`config.mk`:
```
export PLATFORM = ihp-sg13g2
export DESIGN_NAME = mem_access_sequencer
export DESIGN_NICKNAME = d
export VERILOG_FILES = /design/src/rtl/mem_access_sequencer.sv
export SDC_FILE = /design/constraint.sdc
export NUM_CORES = 1
export LEC_CHECK = 0
export ABC_AREA = 1
export BUFFER_PORTS_ARGS = -buffer_cell sg13g2_buf_4
export CAP_MARGIN = 5
export CORE_ASPECT_RATIO = 0.75
export CORE_UTILIZATION = 40
export CTS_CLUSTER_DIAMETER = 80
export CTS_CLUSTER_SIZE = 5
export DETAILED_ROUTE_END_ITERATION = 12
export GPL_ROUTABILITY_DRIVEN = 0
export PLACE_DENSITY = 0.6
export RECOVER_POWER = 25
export SYNTH_ARGS = -nofsm -noshare
export SYNTH_HDL_FRONTEND = slang
export SYNTH_SLANG_ARGS = --single-unit
```
`constraint.sdc`:
```
create_clock -name clk -period 10.85 [get_ports clk]
set_clock_uncertainty 0.05 [all_clocks]
set_input_delay 0.5425 -clock clk [delete_from_list [all_inputs] [get_ports clk]]
set_output_delay 0.5425 -clock clk [all_outputs]
set_load 0.02 [all_outputs]
```
`src/rtl/mem_access_sequencer.sv`:
```
// rtl/mem_access_sequencer.sv - memory-stage load/store sequencer for the 64-bit data memory
//
// Runs one load or store for each accepted start pulse. Loads read the aligned
// doubleword, then select and extend one lane. Partial stores run as a
// read-modify-write of the aligned doubleword. sd skips the read. A request
// that is misaligned or has an unsupported funct3 completes at once with err
// and makes no memory access.
//
// Ports
//   clk, reset            rising-edge clock; asynchronous active-high reset
//   start                 request pulse, sampled only while idle
//   is_store, funct3      access kind, size and signedness
//   addr, store_data      effective byte address and store operand (rs2)
//   busy                  request in flight (from the cycle after accept through done)
//   done, err             one-cycle completion pulse; err is meaningful with done
//   load_data             extended load result, changed only by a successful load
//   mem_addr              aligned doubleword address of the latched request
//   mem_wr, mem_wdata     one-cycle write strobe and the doubleword to write
//   mem_rdata             read data, valid one cycle after mem_addr is presented

module mem_access_sequencer #(
   parameter int ADDR_W = 64,
   parameter int DATA_W = 64   // only 64 (eight byte lanes) is supported
) (
   input  logic              clk,
   input  logic              reset,
   input  logic              start,
   input  logic              is_store,
   input  logic [2:0]        funct3,
   input  logic [ADDR_W-1:0] addr,
   input  logic [DATA_W-1:0] store_data,
   output logic              busy,
   output logic              done,
   output logic              err,
   output logic [DATA_W-1:0] load_data,
   output logic [ADDR_W-1:0] mem_addr,
   output logic              mem_wr,
   output logic [DATA_W-1:0] mem_wdata,
   input  logic [DATA_W-1:0] mem_rdata
);

   typedef enum logic [2:0] {
      S_IDLE = 3'd0,
      S_RD   = 3'd1,
      S_WT   = 3'd2,
      S_WR   = 3'd3,
      S_DONE = 3'd4
   } state_t;

   state_t            state_q, state_d;
   logic              is_store_q, is_store_d;
   logic [2:0]        funct3_q, funct3_d;
   logic [ADDR_W-1:0] addr_q, addr_d;
   logic [DATA_W-1:0] store_data_q, store_data_d;
   logic              busy_q, busy_d;
   logic              done_q, done_d;
   logic              err_q, err_d;
   logic              mem_wr_q, mem_wr_d;
   logic [DATA_W-1:0] load_data_q, load_data_d;
   logic [DATA_W-1:0] mem_wdata_q, mem_wdata_d;

   // Request check on the live inputs, used only in the cycle start is accepted.
   // Size in bytes is 1 << funct3[1:0]; an access is aligned when the address
   // bits below the size are zero.
   function automatic logic bad_request(input logic st, input logic [2:0] f3,
                                        input logic [2:0] lane);
      logic bad;
      bad = st ? f3[2] : (f3 == 3'b111);
      case (f3[1:0])
         2'd0:    bad = bad;
         2'd1:    bad = bad | lane[0];
         2'd2:    bad = bad | (lane[1:0] != 2'b00);
         default: bad = bad | (lane != 3'b000);
      endcase
      return bad;
   endfunction

   // Load lane select: shift the addressed lane down to bit 0, then keep the
   // access size and fill the upper bits with the sign bit (funct3[2]=0) or zero.
   function automatic logic [63:0] load_extract(input logic [63:0] word,
                                                input logic [2:0]  lane,
                                                input logic [2:0]  f3);
      logic [63:0] s;
      logic        sgn;
      logic [63:0] r;
      s   = word >> {lane, 3'b000};
      sgn = ~f3[2];
      case (f3[1:0])
         2'd0:    r = {{56{sgn & s[7]}},  s[7:0]};
         2'd1:    r = {{48{sgn & s[15]}}, s[15:0]};
         2'd2:    r = {{32{sgn & s[31]}}, s[31:0]};
         default: r = s;
      endcase
      return r;
   endfunction

   // Store merge: the low size bytes of the operand replace lanes
   // lane..lane+size-1; every other lane keeps what memory returned.
   function automatic logic [63:0] store_merge(input logic [63:0] word,
                                               input logic [63:0] data,
                                               input logic [2:0]  lane,
                                               input logic [2:0]  f3);
      logic [63:0] mask;
      case (f3[1:0])
         2'd0:    mask = 64'h0000_0000_0000_00FF;
         2'd1:    mask = 64'h0000_0000_0000_FFFF;
         2'd2:    mask = 64'h0000_0000_FFFF_FFFF;
         default: mask = 64'hFFFF_FFFF_FFFF_FFFF;
      endcase
      mask = mask << {lane, 3'b000};
      return (word & ~mask) | ((data << {lane, 3'b000}) & mask);
   endfunction

   always_comb begin
      state_d      = state_q;
      is_store_d   = is_store_q;
      funct3_d     = funct3_q;
      addr_d       = addr_q;
      store_data_d = store_data_q;
      err_d        = err_q;
      load_data_d  = load_data_q;
      mem_wdata_d  = mem_wdata_q;
      done_d       = 1'b0;
      mem_wr_d     = 1'b0;

      case (state_q)
         S_IDLE: begin
            if (start) begin
               is_store_d   = is_store;
               funct3_d     = funct3;
               addr_d       = addr;
               store_data_d = store_data;
               err_d        = bad_request(is_store, funct3, addr[2:0]);
               if (bad_request(is_store, funct3, addr[2:0])) begin
                  state_d = S_DONE;
                  done_d  = 1'b1;
               end else if (is_store && (funct3[1:0] == 2'd3)) begin
                  // Full doubleword store: nothing to merge, write straight away.
                  state_d     = S_WR;
                  mem_wr_d    = 1'b1;
                  mem_wdata_d = store_data;
               end else begin
                  state_d = S_RD;
               end
            end
         end

         S_RD: begin
            // mem_addr already holds the aligned address; memory answers next cycle.
            state_d = S_WT;
         end

         S_WT: begin
            if (is_store_q) begin
               mem_wdata_d = store_merge(mem_rdata, store_data_q, addr_q[2:0], funct3_q);
               state_d     = S_WR;
               mem_wr_d    = 1'b1;
            end else begin
               load_data_d = load_extract(mem_rdata, addr_q[2:0], funct3_q);
               state_d     = S_DONE;
               done_d      = 1'b1;
            end
         end

         S_WR: begin
            state_d = S_DONE;
            done_d  = 1'b1;
         end

         S_DONE: begin
            // start is ignored here; the request is only taken again from idle.
            state_d = S_IDLE;
         end

         default: begin
            state_d = S_IDLE;
         end
      endcase

      // Outputs are registered from the next state so each strobe lines up
      // with the cycle the FSM spends in the matching state.
      busy_d = (state_d != S_IDLE);
   end

   always_ff @(posedge clk or posedge reset) begin
      if (reset) begin
         state_q      <= S_IDLE;
         is_store_q   <= 1'b0;
         funct3_q     <= 3'd0;
         addr_q       <= '0;
         store_data_q <= '0;
         busy_q       <= 1'b0;
         done_q       <= 1'b0;
         err_q        <= 1'b0;
         mem_wr_q     <= 1'b0;
         load_data_q  <= '0;
         mem_wdata_q  <= '0;
      end else begin
         state_q      <= state_d;
         is_store_q   <= is_store_d;
         funct3_q     <= funct3_d;
         addr_q       <= addr_d;
         store_data_q <= store_data_d;
         busy_q       <= busy_d;
         done_q       <= done_d;
         err_q        <= err_d;
         mem_wr_q     <= mem_wr_d;
         load_data_q  <= load_data_d;
         mem_wdata_q  <= mem_wdata_d;
      end
   end

   assign busy      = busy_q;
   assign done      = done_q;
   assign err       = err_q;
   assign load_data = load_data_q;
   assign mem_wr    = mem_wr_q;
   assign mem_wdata = mem_wdata_q;
   assign mem_addr  = {addr_q[ADDR_W-1:3], 3'b000};

endmodule

```
# After elaboration in Yosys (flattened, before gate mapping)

Index checks and enable logic that the tools add are counted.

Output and inout port bits: 196
Register bits after elaboration: 267

Bitwise gates (word level): 12
Muxes and demuxes: 27
Reduce and logical (&&, ||, !) cells: 11
Eq/ne operators: 13
Shift-type cells: 3

Operator list:

| kind                                                | number |
|---|---|
| 2-to-1 mux 64 bit                                   | 6 |
| case mux 64 bit (3 select lines)                    | 2 |
| AND 64 bit                                          | 2 |
| case mux 64 bit (2 select lines)                    | 1 |
| << shifter 64 x 6 -> 64 bit                         | 2 |
| inverter 64 bit                                     | 1 |
| bitwise OR 64 bit                                   | 1 |
| right shift 64 x 6 -> 64 bit                        | 1 |
| case mux 3 bit (4 select lines)                     | 1 |
| 2-to-1 mux 1 bit                                    | 10 |
| 2-to-1 mux 3 bit                                    | 3 |
| != test 2 bit, second input constant                | 4 |
| equality test 2 bit, second input constant          | 3 |
| equality test 3 x 2 -> 1 bit, second input constant | 2 |
| case mux 1 bit (3 select lines)                     | 2 |
| nonzero test 3 bit                                  | 2 |
| AND reduction 5 bit                                 | 1 |
| equality test 2 x 1 -> 1 bit, second input constant | 2 |
| zero test 2 bit                                     | 2 |
| AND reduction 2 bit                                 | 2 |
| nonzero test 2 bit                                  | 2 |
| AND 1 bit                                           | 3 |
| equality test 3 x 1 -> 1 bit, second input constant | 1 |
| equality test 3 bit, second input constant          | 1 |
| other kinds (6)                                     | 9 |

# Depth between registers and ports, before layout

Gate-level depths: netlist of the first run.

Depth in word-level cells: 10
Gate-level depth with buffers: 14

# Least setup slack after synthesis of the first run

Ideal clock, no wire load.

Path kind: input to register
From: input is_store
To: register mem_wdata_q[0], in the netlist mem_wdata[0]
Path buffers: 3
Cell stages on the path: 9
Arrival: 1.245 ns
Setup slack: 9.428 ns
Cells stage by stage: inv_1 nor3_1 nand3_1 nand2_2 nand2_2 buf_8 buf_16 buf_8 o21ai_1

Word-level cells in the longest chain between the ends: 7
Elaborated cells on any way between the ends: 11
Those cells by class: 2 x eq/ne; 4 x mux; 3 x bitwise; 2 x reduce/logical

RTL lines:

| element                                    | RTL line   | text |
|---|---|---|
| start, declared                            | 28         | `input logic is_store,` |
| 2-to-1 mux 1 bit                           | 68         | `bad = st ? f3[2] : (f3 == 3'b111);` |
| bitwise OR 1 bit, on equally long branches | 73, 71, 72 |  |
| case mux 1 bit (3 select lines)            | 69         | `case (f3[1:0])` |
| 2-to-1 mux 1 bit                           | 128        | `if (start) begin` |
| 2-to-1 mux 1 bit                           | 126        | `case (state_q)` |
| != test 2 bit (no source line)             | n/a        |  |
| AND reduction 5 bit (no source line) (*)   | n/a        |  |
| end signal, assigned                       | 209        | `mem_wdata_q <= mem_wdata_d;` |
| end, declared                              | 60         | `logic [DATA_W-1:0] mem_wdata_q, mem_wdata_d;` |

Mark *: on every way between the ends. The rest lies on a longest branch, timed or not. The select of a mux whose other input is x is not followed.
A chain may end at the register's enable or synchronous reset.

# Worst setup path in the final report of the first run

From: register addr_q[0]
To: register load_data_q[21], in the netlist load_data[21]

Word-level cells in the longest chain between the ends: 3
Elaborated cells on any way between the ends: 4
Those cells by class: 1 x shift; 1 x mux; 2 x bitwise

RTL lines:

| element                              | RTL line | text |
|---|---|---|
| start, declared                      | 53       | `logic [ADDR_W-1:0] addr_q, addr_d;` |
| start signal, assigned               | 202      | `addr_q <= addr_d;` |
| right shift 64 x 6 -> 64 bit (*)     | 86       | `s = word >> {lane, 3'b000};` |
| AND 1 bit, on equally long branches  | 90, 89   |  |
| case mux 64 bit (3 select lines) (*) | 88       | `case (f3[1:0])` |
| end signal, assigned                 | 208      | `load_data_q <= load_data_d;` |
| end, declared                        | 59       | `logic [DATA_W-1:0] load_data_q, load_data_d;` |

Mark *: on every way between the ends. The rest lies on a longest branch, timed or not.

==> results of run 1 <==
==> state kept, by name (all words and copies together), names as in the netlist <==
register      cells
mem_wdata        64
addr_q           64
err               1
funct3_q          3
mem_wr            1
is_store_q        1
busy              1
load_data        64
state_q           2
store_data_q     64
done              1
==> logic make-up after synthesis <==
family | synth area share, %
flip-flops | 42.6
AO/OA/AOI/OAI | 10.2
buffers and inverters | 12.4
AND/OR/NAND/NOR | 28.8
other | 0.0237
multiplexers | 5.94
==> power breakdown <==
part / internal, µW / switching (µW)
Combinational: 859 / 1470
Sequential: 2000 / 196
Clock: 874 / 357
Total: 3740 / 2030
==> worst max-delay path by stage <==
| stage | start | to | slack, ns | cells after the start |
|---|---|---|---|---|
| global placement | funct3[0] | mem_wdata[1] | 8.09 | 16 |
| finish | addr_q[0] | load_data[21] | 8.23 | 14 |
| CTS | done | mem_wdata[6] | 8.33 | 15 |
| detailed placement | addr[2] | mem_wdata[9] | 8.03 | 16 |
| floorplan | reset | addr_q[0] | 5.56 | 1 |
| global route | done | mem_wdata[6] | 7.96 | 15 |
==> layer usage <==
layer   up-vias  part of all wire, %  GRT usage (%)
Metal3      515                   51           22.1
Metal1     7877                    -              -
Metal4       22                  3.8          0.148
Metal2     7218                   45           25.5
Metal5        -                 0.37          0.119
==> area by class of cell <==
class,count,area [µm²]
clock inverter,1,5.44
tie,3,21.8
fill,4477,37800
sequential,266,13000
multi-input combinational,1481,13700
inverter,135,820
timing repair buffer,616,6310
clock buffer,66,2970
==> critical path, stage by stage, from the launching register on <==
cell and delay [ns]:
dfrbpq_1 0.19, buf_1 0.26, buf_1 0.24, buf_1 0.19
buf_1 0.16, buf_1 0.16, buf_1 0.17, buf_1 0.19
buf_1 0.19, o21ai_1 0.25, nand2_1 0.08, nand3_1 0.10
and2_1 0.11, nor3_2 0.13, nor2_2 0.05
==> cell usage after synthesis, drive strengths merged <==
master and number:
mux2 100, nor3 59, a21o 11, tielo 1, a221oi 7, dfrbpq 266, a21oi 159, nor4 1
nor2 202, nor2b 52, o21ai 108, nand3 113, nand2b 70, a22oi 39, nand4 1, and2 8
buf 213, nand3b 2, inv 135, nand2 549
==> stage by stage <==
| step | worst slack, ns | utilization [%] | total power [µW] |
|---|---|---|---|
| 3_5_place_dp | 8.03 | 46.7 | 4660 |
| 2_1_floorplan | 5.56 | - | 3950 |
| 5_1_grt | 7.96 | 49.4 | 6050 |
| 6_report | 8.23 | 49.4 | 5770 |
| 3_3_place_gp | 8.09 | 46.7 | 4650 |
| 4_1_cts | 8.33 | 50.7 | 5910 |
==> impl_metrics.csv, run 1 <==
group,metric,value,unit
status,status,"finished clean",
routing,first_pass_iters,7,
sta,tightestPinTransition,0.606,ns
layout,instances_no_fill,2568,
floorplan,initial_core_util,40.9,%
global_route,grt_pass1_wl,130,mm
clocking,root_buffer,"buf_16",
placement,io_buffers,391,
floorplan,die_h,274,µm
worst_hold_path,holdPathEnd,"mem_wdata[1]",
sta,rsz0062_at_grt,"false",
worst_setup_path,r2r_start,"addr_q[0]",
worst_setup_path,critical_path_required,10.97,ns
synthesis,postSynthAreaPerCell,14.6,µm²
routing,viasPerCell,6.09,
clocking,cts.sink_count,266,
layout,antenna-diode-count,0,
routing,wl_metal4,3.44,mm
global_route,gr-usage-all-layers,11.9,%
sta,post-route-period-util,24.2,%
worst_hold_path,hp-start,"mem_wdata[1]",
synthesis,netlist.top_cell.by_area,"dfrbpq_1",
synthesis,seq_area_frac_synth,42.6,%
clocking,cts_setup_buffers,0,
layout,final_area,36900,µm²
sta,setup_viol,0,
floorplan,nWellTaps,0,
global_route,grt_overflow,0,
sta,fin_setup_tns,0,ns
floorplan,core,74700,µm²
run,drv_cap,0,
worst_setup_path,cp.arrival,2.74,ns
clocking,numCtsBuffers,63,
worst_setup_path,r2r_end,"load_data[21]",
pwr,power_leakage,2.60,µW
sta,max_freq,0.381,GHz
synthesis,synthCells,2096,
sta,drv_slew,0,
sta,drv_fanout,0,
clocking,cts.clk_slew.worst_paths,0.02,ns
placement,hpwl,76.8,mm
floorplan,io_pins,395,
placement,post_dp_cell_area,34900,µm²
synthesis,yosysTopAreaCellShare,42.6,%
routing,vias,15632,
clocking,cts_tree,"done",
sta,finalHoldViolations,0,
layout,drive_gt1_share,17.4,%
global_route,antenna_found_initial,0,
synthesis,synth.distinct_cells,33,
synthesis,syn_area,30600,µm²
routing,wire_per_inst,35.2,µm
clocking,cts_max_path_buffers,3,
routing,metal2_length,40.7,mm
layout,layout_commonest_cell,"nand2_1",
layout,final_cell_mix,"531 x nand2_1, 363 x buf_1, 266 x dfrbpq_1, 252 x buf_4, 186 x nor2_1",
worst_setup_path,rrSetupSlack,8.23,ns
worst_setup_path,crit_type,"register to register",
sta,fin_crit,2.62,ns
clocking,holdBufCountCts,0,
worst_setup_path,critPathCaptureType,"register",
worst_hold_path,holdPathStages,2,
routing,ant_nets,0,
routing,drc,0,
routing,dr.first_iter.drc_count,1074,
sta,whs,0.234,ns
pwr,power_density,156,nW/µm²
pwr,peakVddDrop,0.00493,V
routing,wl_metal3,46.0,mm
clocking,postCtsResizedCells,0,
global_route,grt_pass1_vias,16611,
layout,syn_to_final_growth,20.7,%
floorplan,die_w,354,µm
synthesis,synth.area.top_cells,"dfrbpq_1 43%, nand2_1 13%, mux2_1 5.9%",
clocking,h-tree-depth,3,
sta,maxSlewHeadroom,75.8,%
synthesis,yosysWarnings,1,
global_route,grt_start_max_net_pins,9,
floorplan,die_area,97200,µm²
synthesis,synth-seq-cells,266,
floorplan,rows,62,
worst_hold_path,min_path_type,"register to register",
worst_setup_path,startpoint_type,"register",
placement,dp.cells,2501,
routing,routed_wirelength,90.5,mm
clocking,clock_latency,0.29,ns
worst_setup_path,worstRegToRegCells,14,
worst_setup_path,cp_max_fo,8,
layout,fin_nets,2765,
(Power assumes the default switching activity.)
==> run 2: changes to the inputs <==
Settings changed: PLACE_DENSITY 0.6 to 0.62.
Clock period 10.85 ns to 2.1 ns, I/O delays scaled along.
==> impl_metrics.csv, run 2 (synthesis results as in run 1) <==
group,metric,value,unit
pwr,switching_power,10800,µW
floorplan,nWellTaps,0,
sta,drv_fanout,0,
sta,fin_setup_tns,0,ns
sta,max_freq,0.534,GHz
worst_setup_path,critical_path_required,2.20,ns
worst_setup_path,startpoint_type,"input pin",
placement,hpwl,78.6,mm
floorplan,initial_core_util,40.9,%
layout,syn_to_final_growth,31.9,%
routing,viasPerCell,6.02,
pwr,power_frac_comb,42.4,%
pwr,p_sw_share,34.7,%
global_route,grt_overflow,0,
sta,post-route-period-util,89.3,%
worst_setup_path,r2r_start,"addr_q[1]",
worst_setup_path,r2r_end,"mem_wdata[57]",
layout,drive_gt1_share,22.1,%
worst_setup_path,cp_max_fo,8,
floorplan,die_h,274,µm
sta,rsz0062_at_grt,"false",
worst_setup_path,crit_type,"input pin to register",
worst_setup_path,cp-endpoint,"mem_wdata[59]",
pwr,p_int,20300,µW
global_route,grt_pass1_vias,17500,
clocking,clock_latency,0.28,ns
sta,tightestPinTransition,0.428,ns
sta,setup_viol,0,
clocking,cts_max_path_buffers,3,
layout,layout_commonest_cell,"nand2_1",
pwr,pwr-share-clk,20.7,%
worst_setup_path,cp.arrival,1.98,ns
floorplan,rows,62,
clocking,root_buffer,"buf_16",
routing,ant_nets,0,
worst_hold_path,min_path_type,"input pin to register",
global_route,gr-usage-all-layers,12.6,%
clocking,cts_setup_buffers,0,
global_route,grt_start_max_net_pins,9,
floorplan,die_w,354,µm
pwr,seqPwrFrac,37.0,%
placement,io_buffers,391,
pwr,peakVddDrop,0.0252,V
routing,dr.first_iter.drc_count,1046,
worst_setup_path,critPathCaptureType,"register",
clocking,cts.clk_slew.worst_paths,0.02,ns
routing,vias,16417,
routing,first_pass_iters,5,
clocking,numCtsBuffers,64,
sta,setup_slack,0.226,ns
worst_setup_path,worstRegToRegCells,11,
layout,antenna-diode-count,0,
layout,final_util,54.0,%
floorplan,io_pins,395,
routing,drc,0,
layout,final_cell_mix,"531 x nand2_1, 391 x buf_4, 266 x dfrbpq_1, 238 x buf_1, 185 x nor2_1",
routing,routed_wirelength,95.1,mm
clocking,h-tree-depth,3,
run,drv_cap,0,
sta,drv_slew,0,
clocking,cts_tree,"done",
floorplan,core,74700,µm²
floorplan,die_area,97200,µm²
sta,fin_crit,1.87,ns
sta,finalHoldViolations,0,
status,status,"finished clean",
global_route,grt_pass1_wl,138,mm
pwr,finalPower,31200,µW
pwr,power_density,773,nW/µm²
worst_setup_path,rrSetupSlack,0.31,ns
clocking,cts.sink_count,266,
placement,place_ws,0.364,ns
layout,fin_nets,2924,
global_route,antenna_found_initial,0,
worst_setup_path,crit_start,"funct3[1]",
pwr,power_leakage,2.48,µW
routing,wire_per_inst,34.8,µm
sta,maxSlewHeadroom,82.9,%
## run 2: per-stage QoR
step | instances | area [µm²] | hold WS [ns]
floorplan | 2098 | 30600 | 0.169
finish | 2729 | 40300 | 0.0937
CTS | 2729 | 40400 | 0.0391
global placement | 2527 | 35200 | 0.236
global route | 2729 | 40300 | 0.0496
detailed placement | 2527 | 35200 | 0.235
## run 2: critical path, cell delays in order
cell           delay [ns]
dlygate4sd3_1        0.36
buf_4                0.10
nand2_1              0.06
nor3_1               0.09
nand3_1              0.16
nand2_2              0.19
nand2_2              0.30
inv_8                0.07
buf_1                0.19
buf_1                0.18
nor2_1               0.06
nor2_1               0.08
## run 2: repair_timing
| action | CTS | global route |
|---|---|---|
| hold buffers | 132 | 0 |
| resized for setup | 0 | 0 |
| hold endpoints to repair | 141 | 0 |
## run 2: cell type report
cell class,count,area (µm²)
fill,4179,34400
tie,3,21.8
timing repair buffer,774,9710
clock inverter,4,25.4
clock buffer,66,2970
multi-input combinational,1481,13700
inverter,135,820
sequential,266,13000
## run 2: power groups by stage
stage | clock network (µW) | registers (µW) | logic (µW)
2_1_floorplan | 0 | 11700 | 8590
3_3_place_gp | 0 | 11500 | 12700
3_5_place_dp | 0 | 11500 | 12800
4_1_cts | 6450 | 11500 | 13000
5_1_grt | 6660 | 11700 | 14200
6_report | 6440 | 11500 | 13200
## run 2: metal layers
metal	track usage (%)	vias up	wire, µm
Metal4	0.235	23	3100
Metal2	26.5	7706	42800
Metal1	-	8204	-
Metal3	23.5	484	48900
Metal5	0.0804	-	285
## run 2: how the worst min path moves through the flow
stage / start / to / slack (ns) / depth (start not counted)
floorplan: addr[0] / addr_q[0] / 0.17 / 2
global placement: store_data_q[57] / store_data_q[57] / 0.24 / 2
detailed placement: store_data_q[57] / store_data_q[57] / 0.24 / 2
CTS: mem_rdata[10] / load_data[10] / 0.04 / 5
global route: mem_rdata[10] / load_data[10] / 0.05 / 5
finish: mem_rdata[8] / load_data[8] / 0.09 / 4
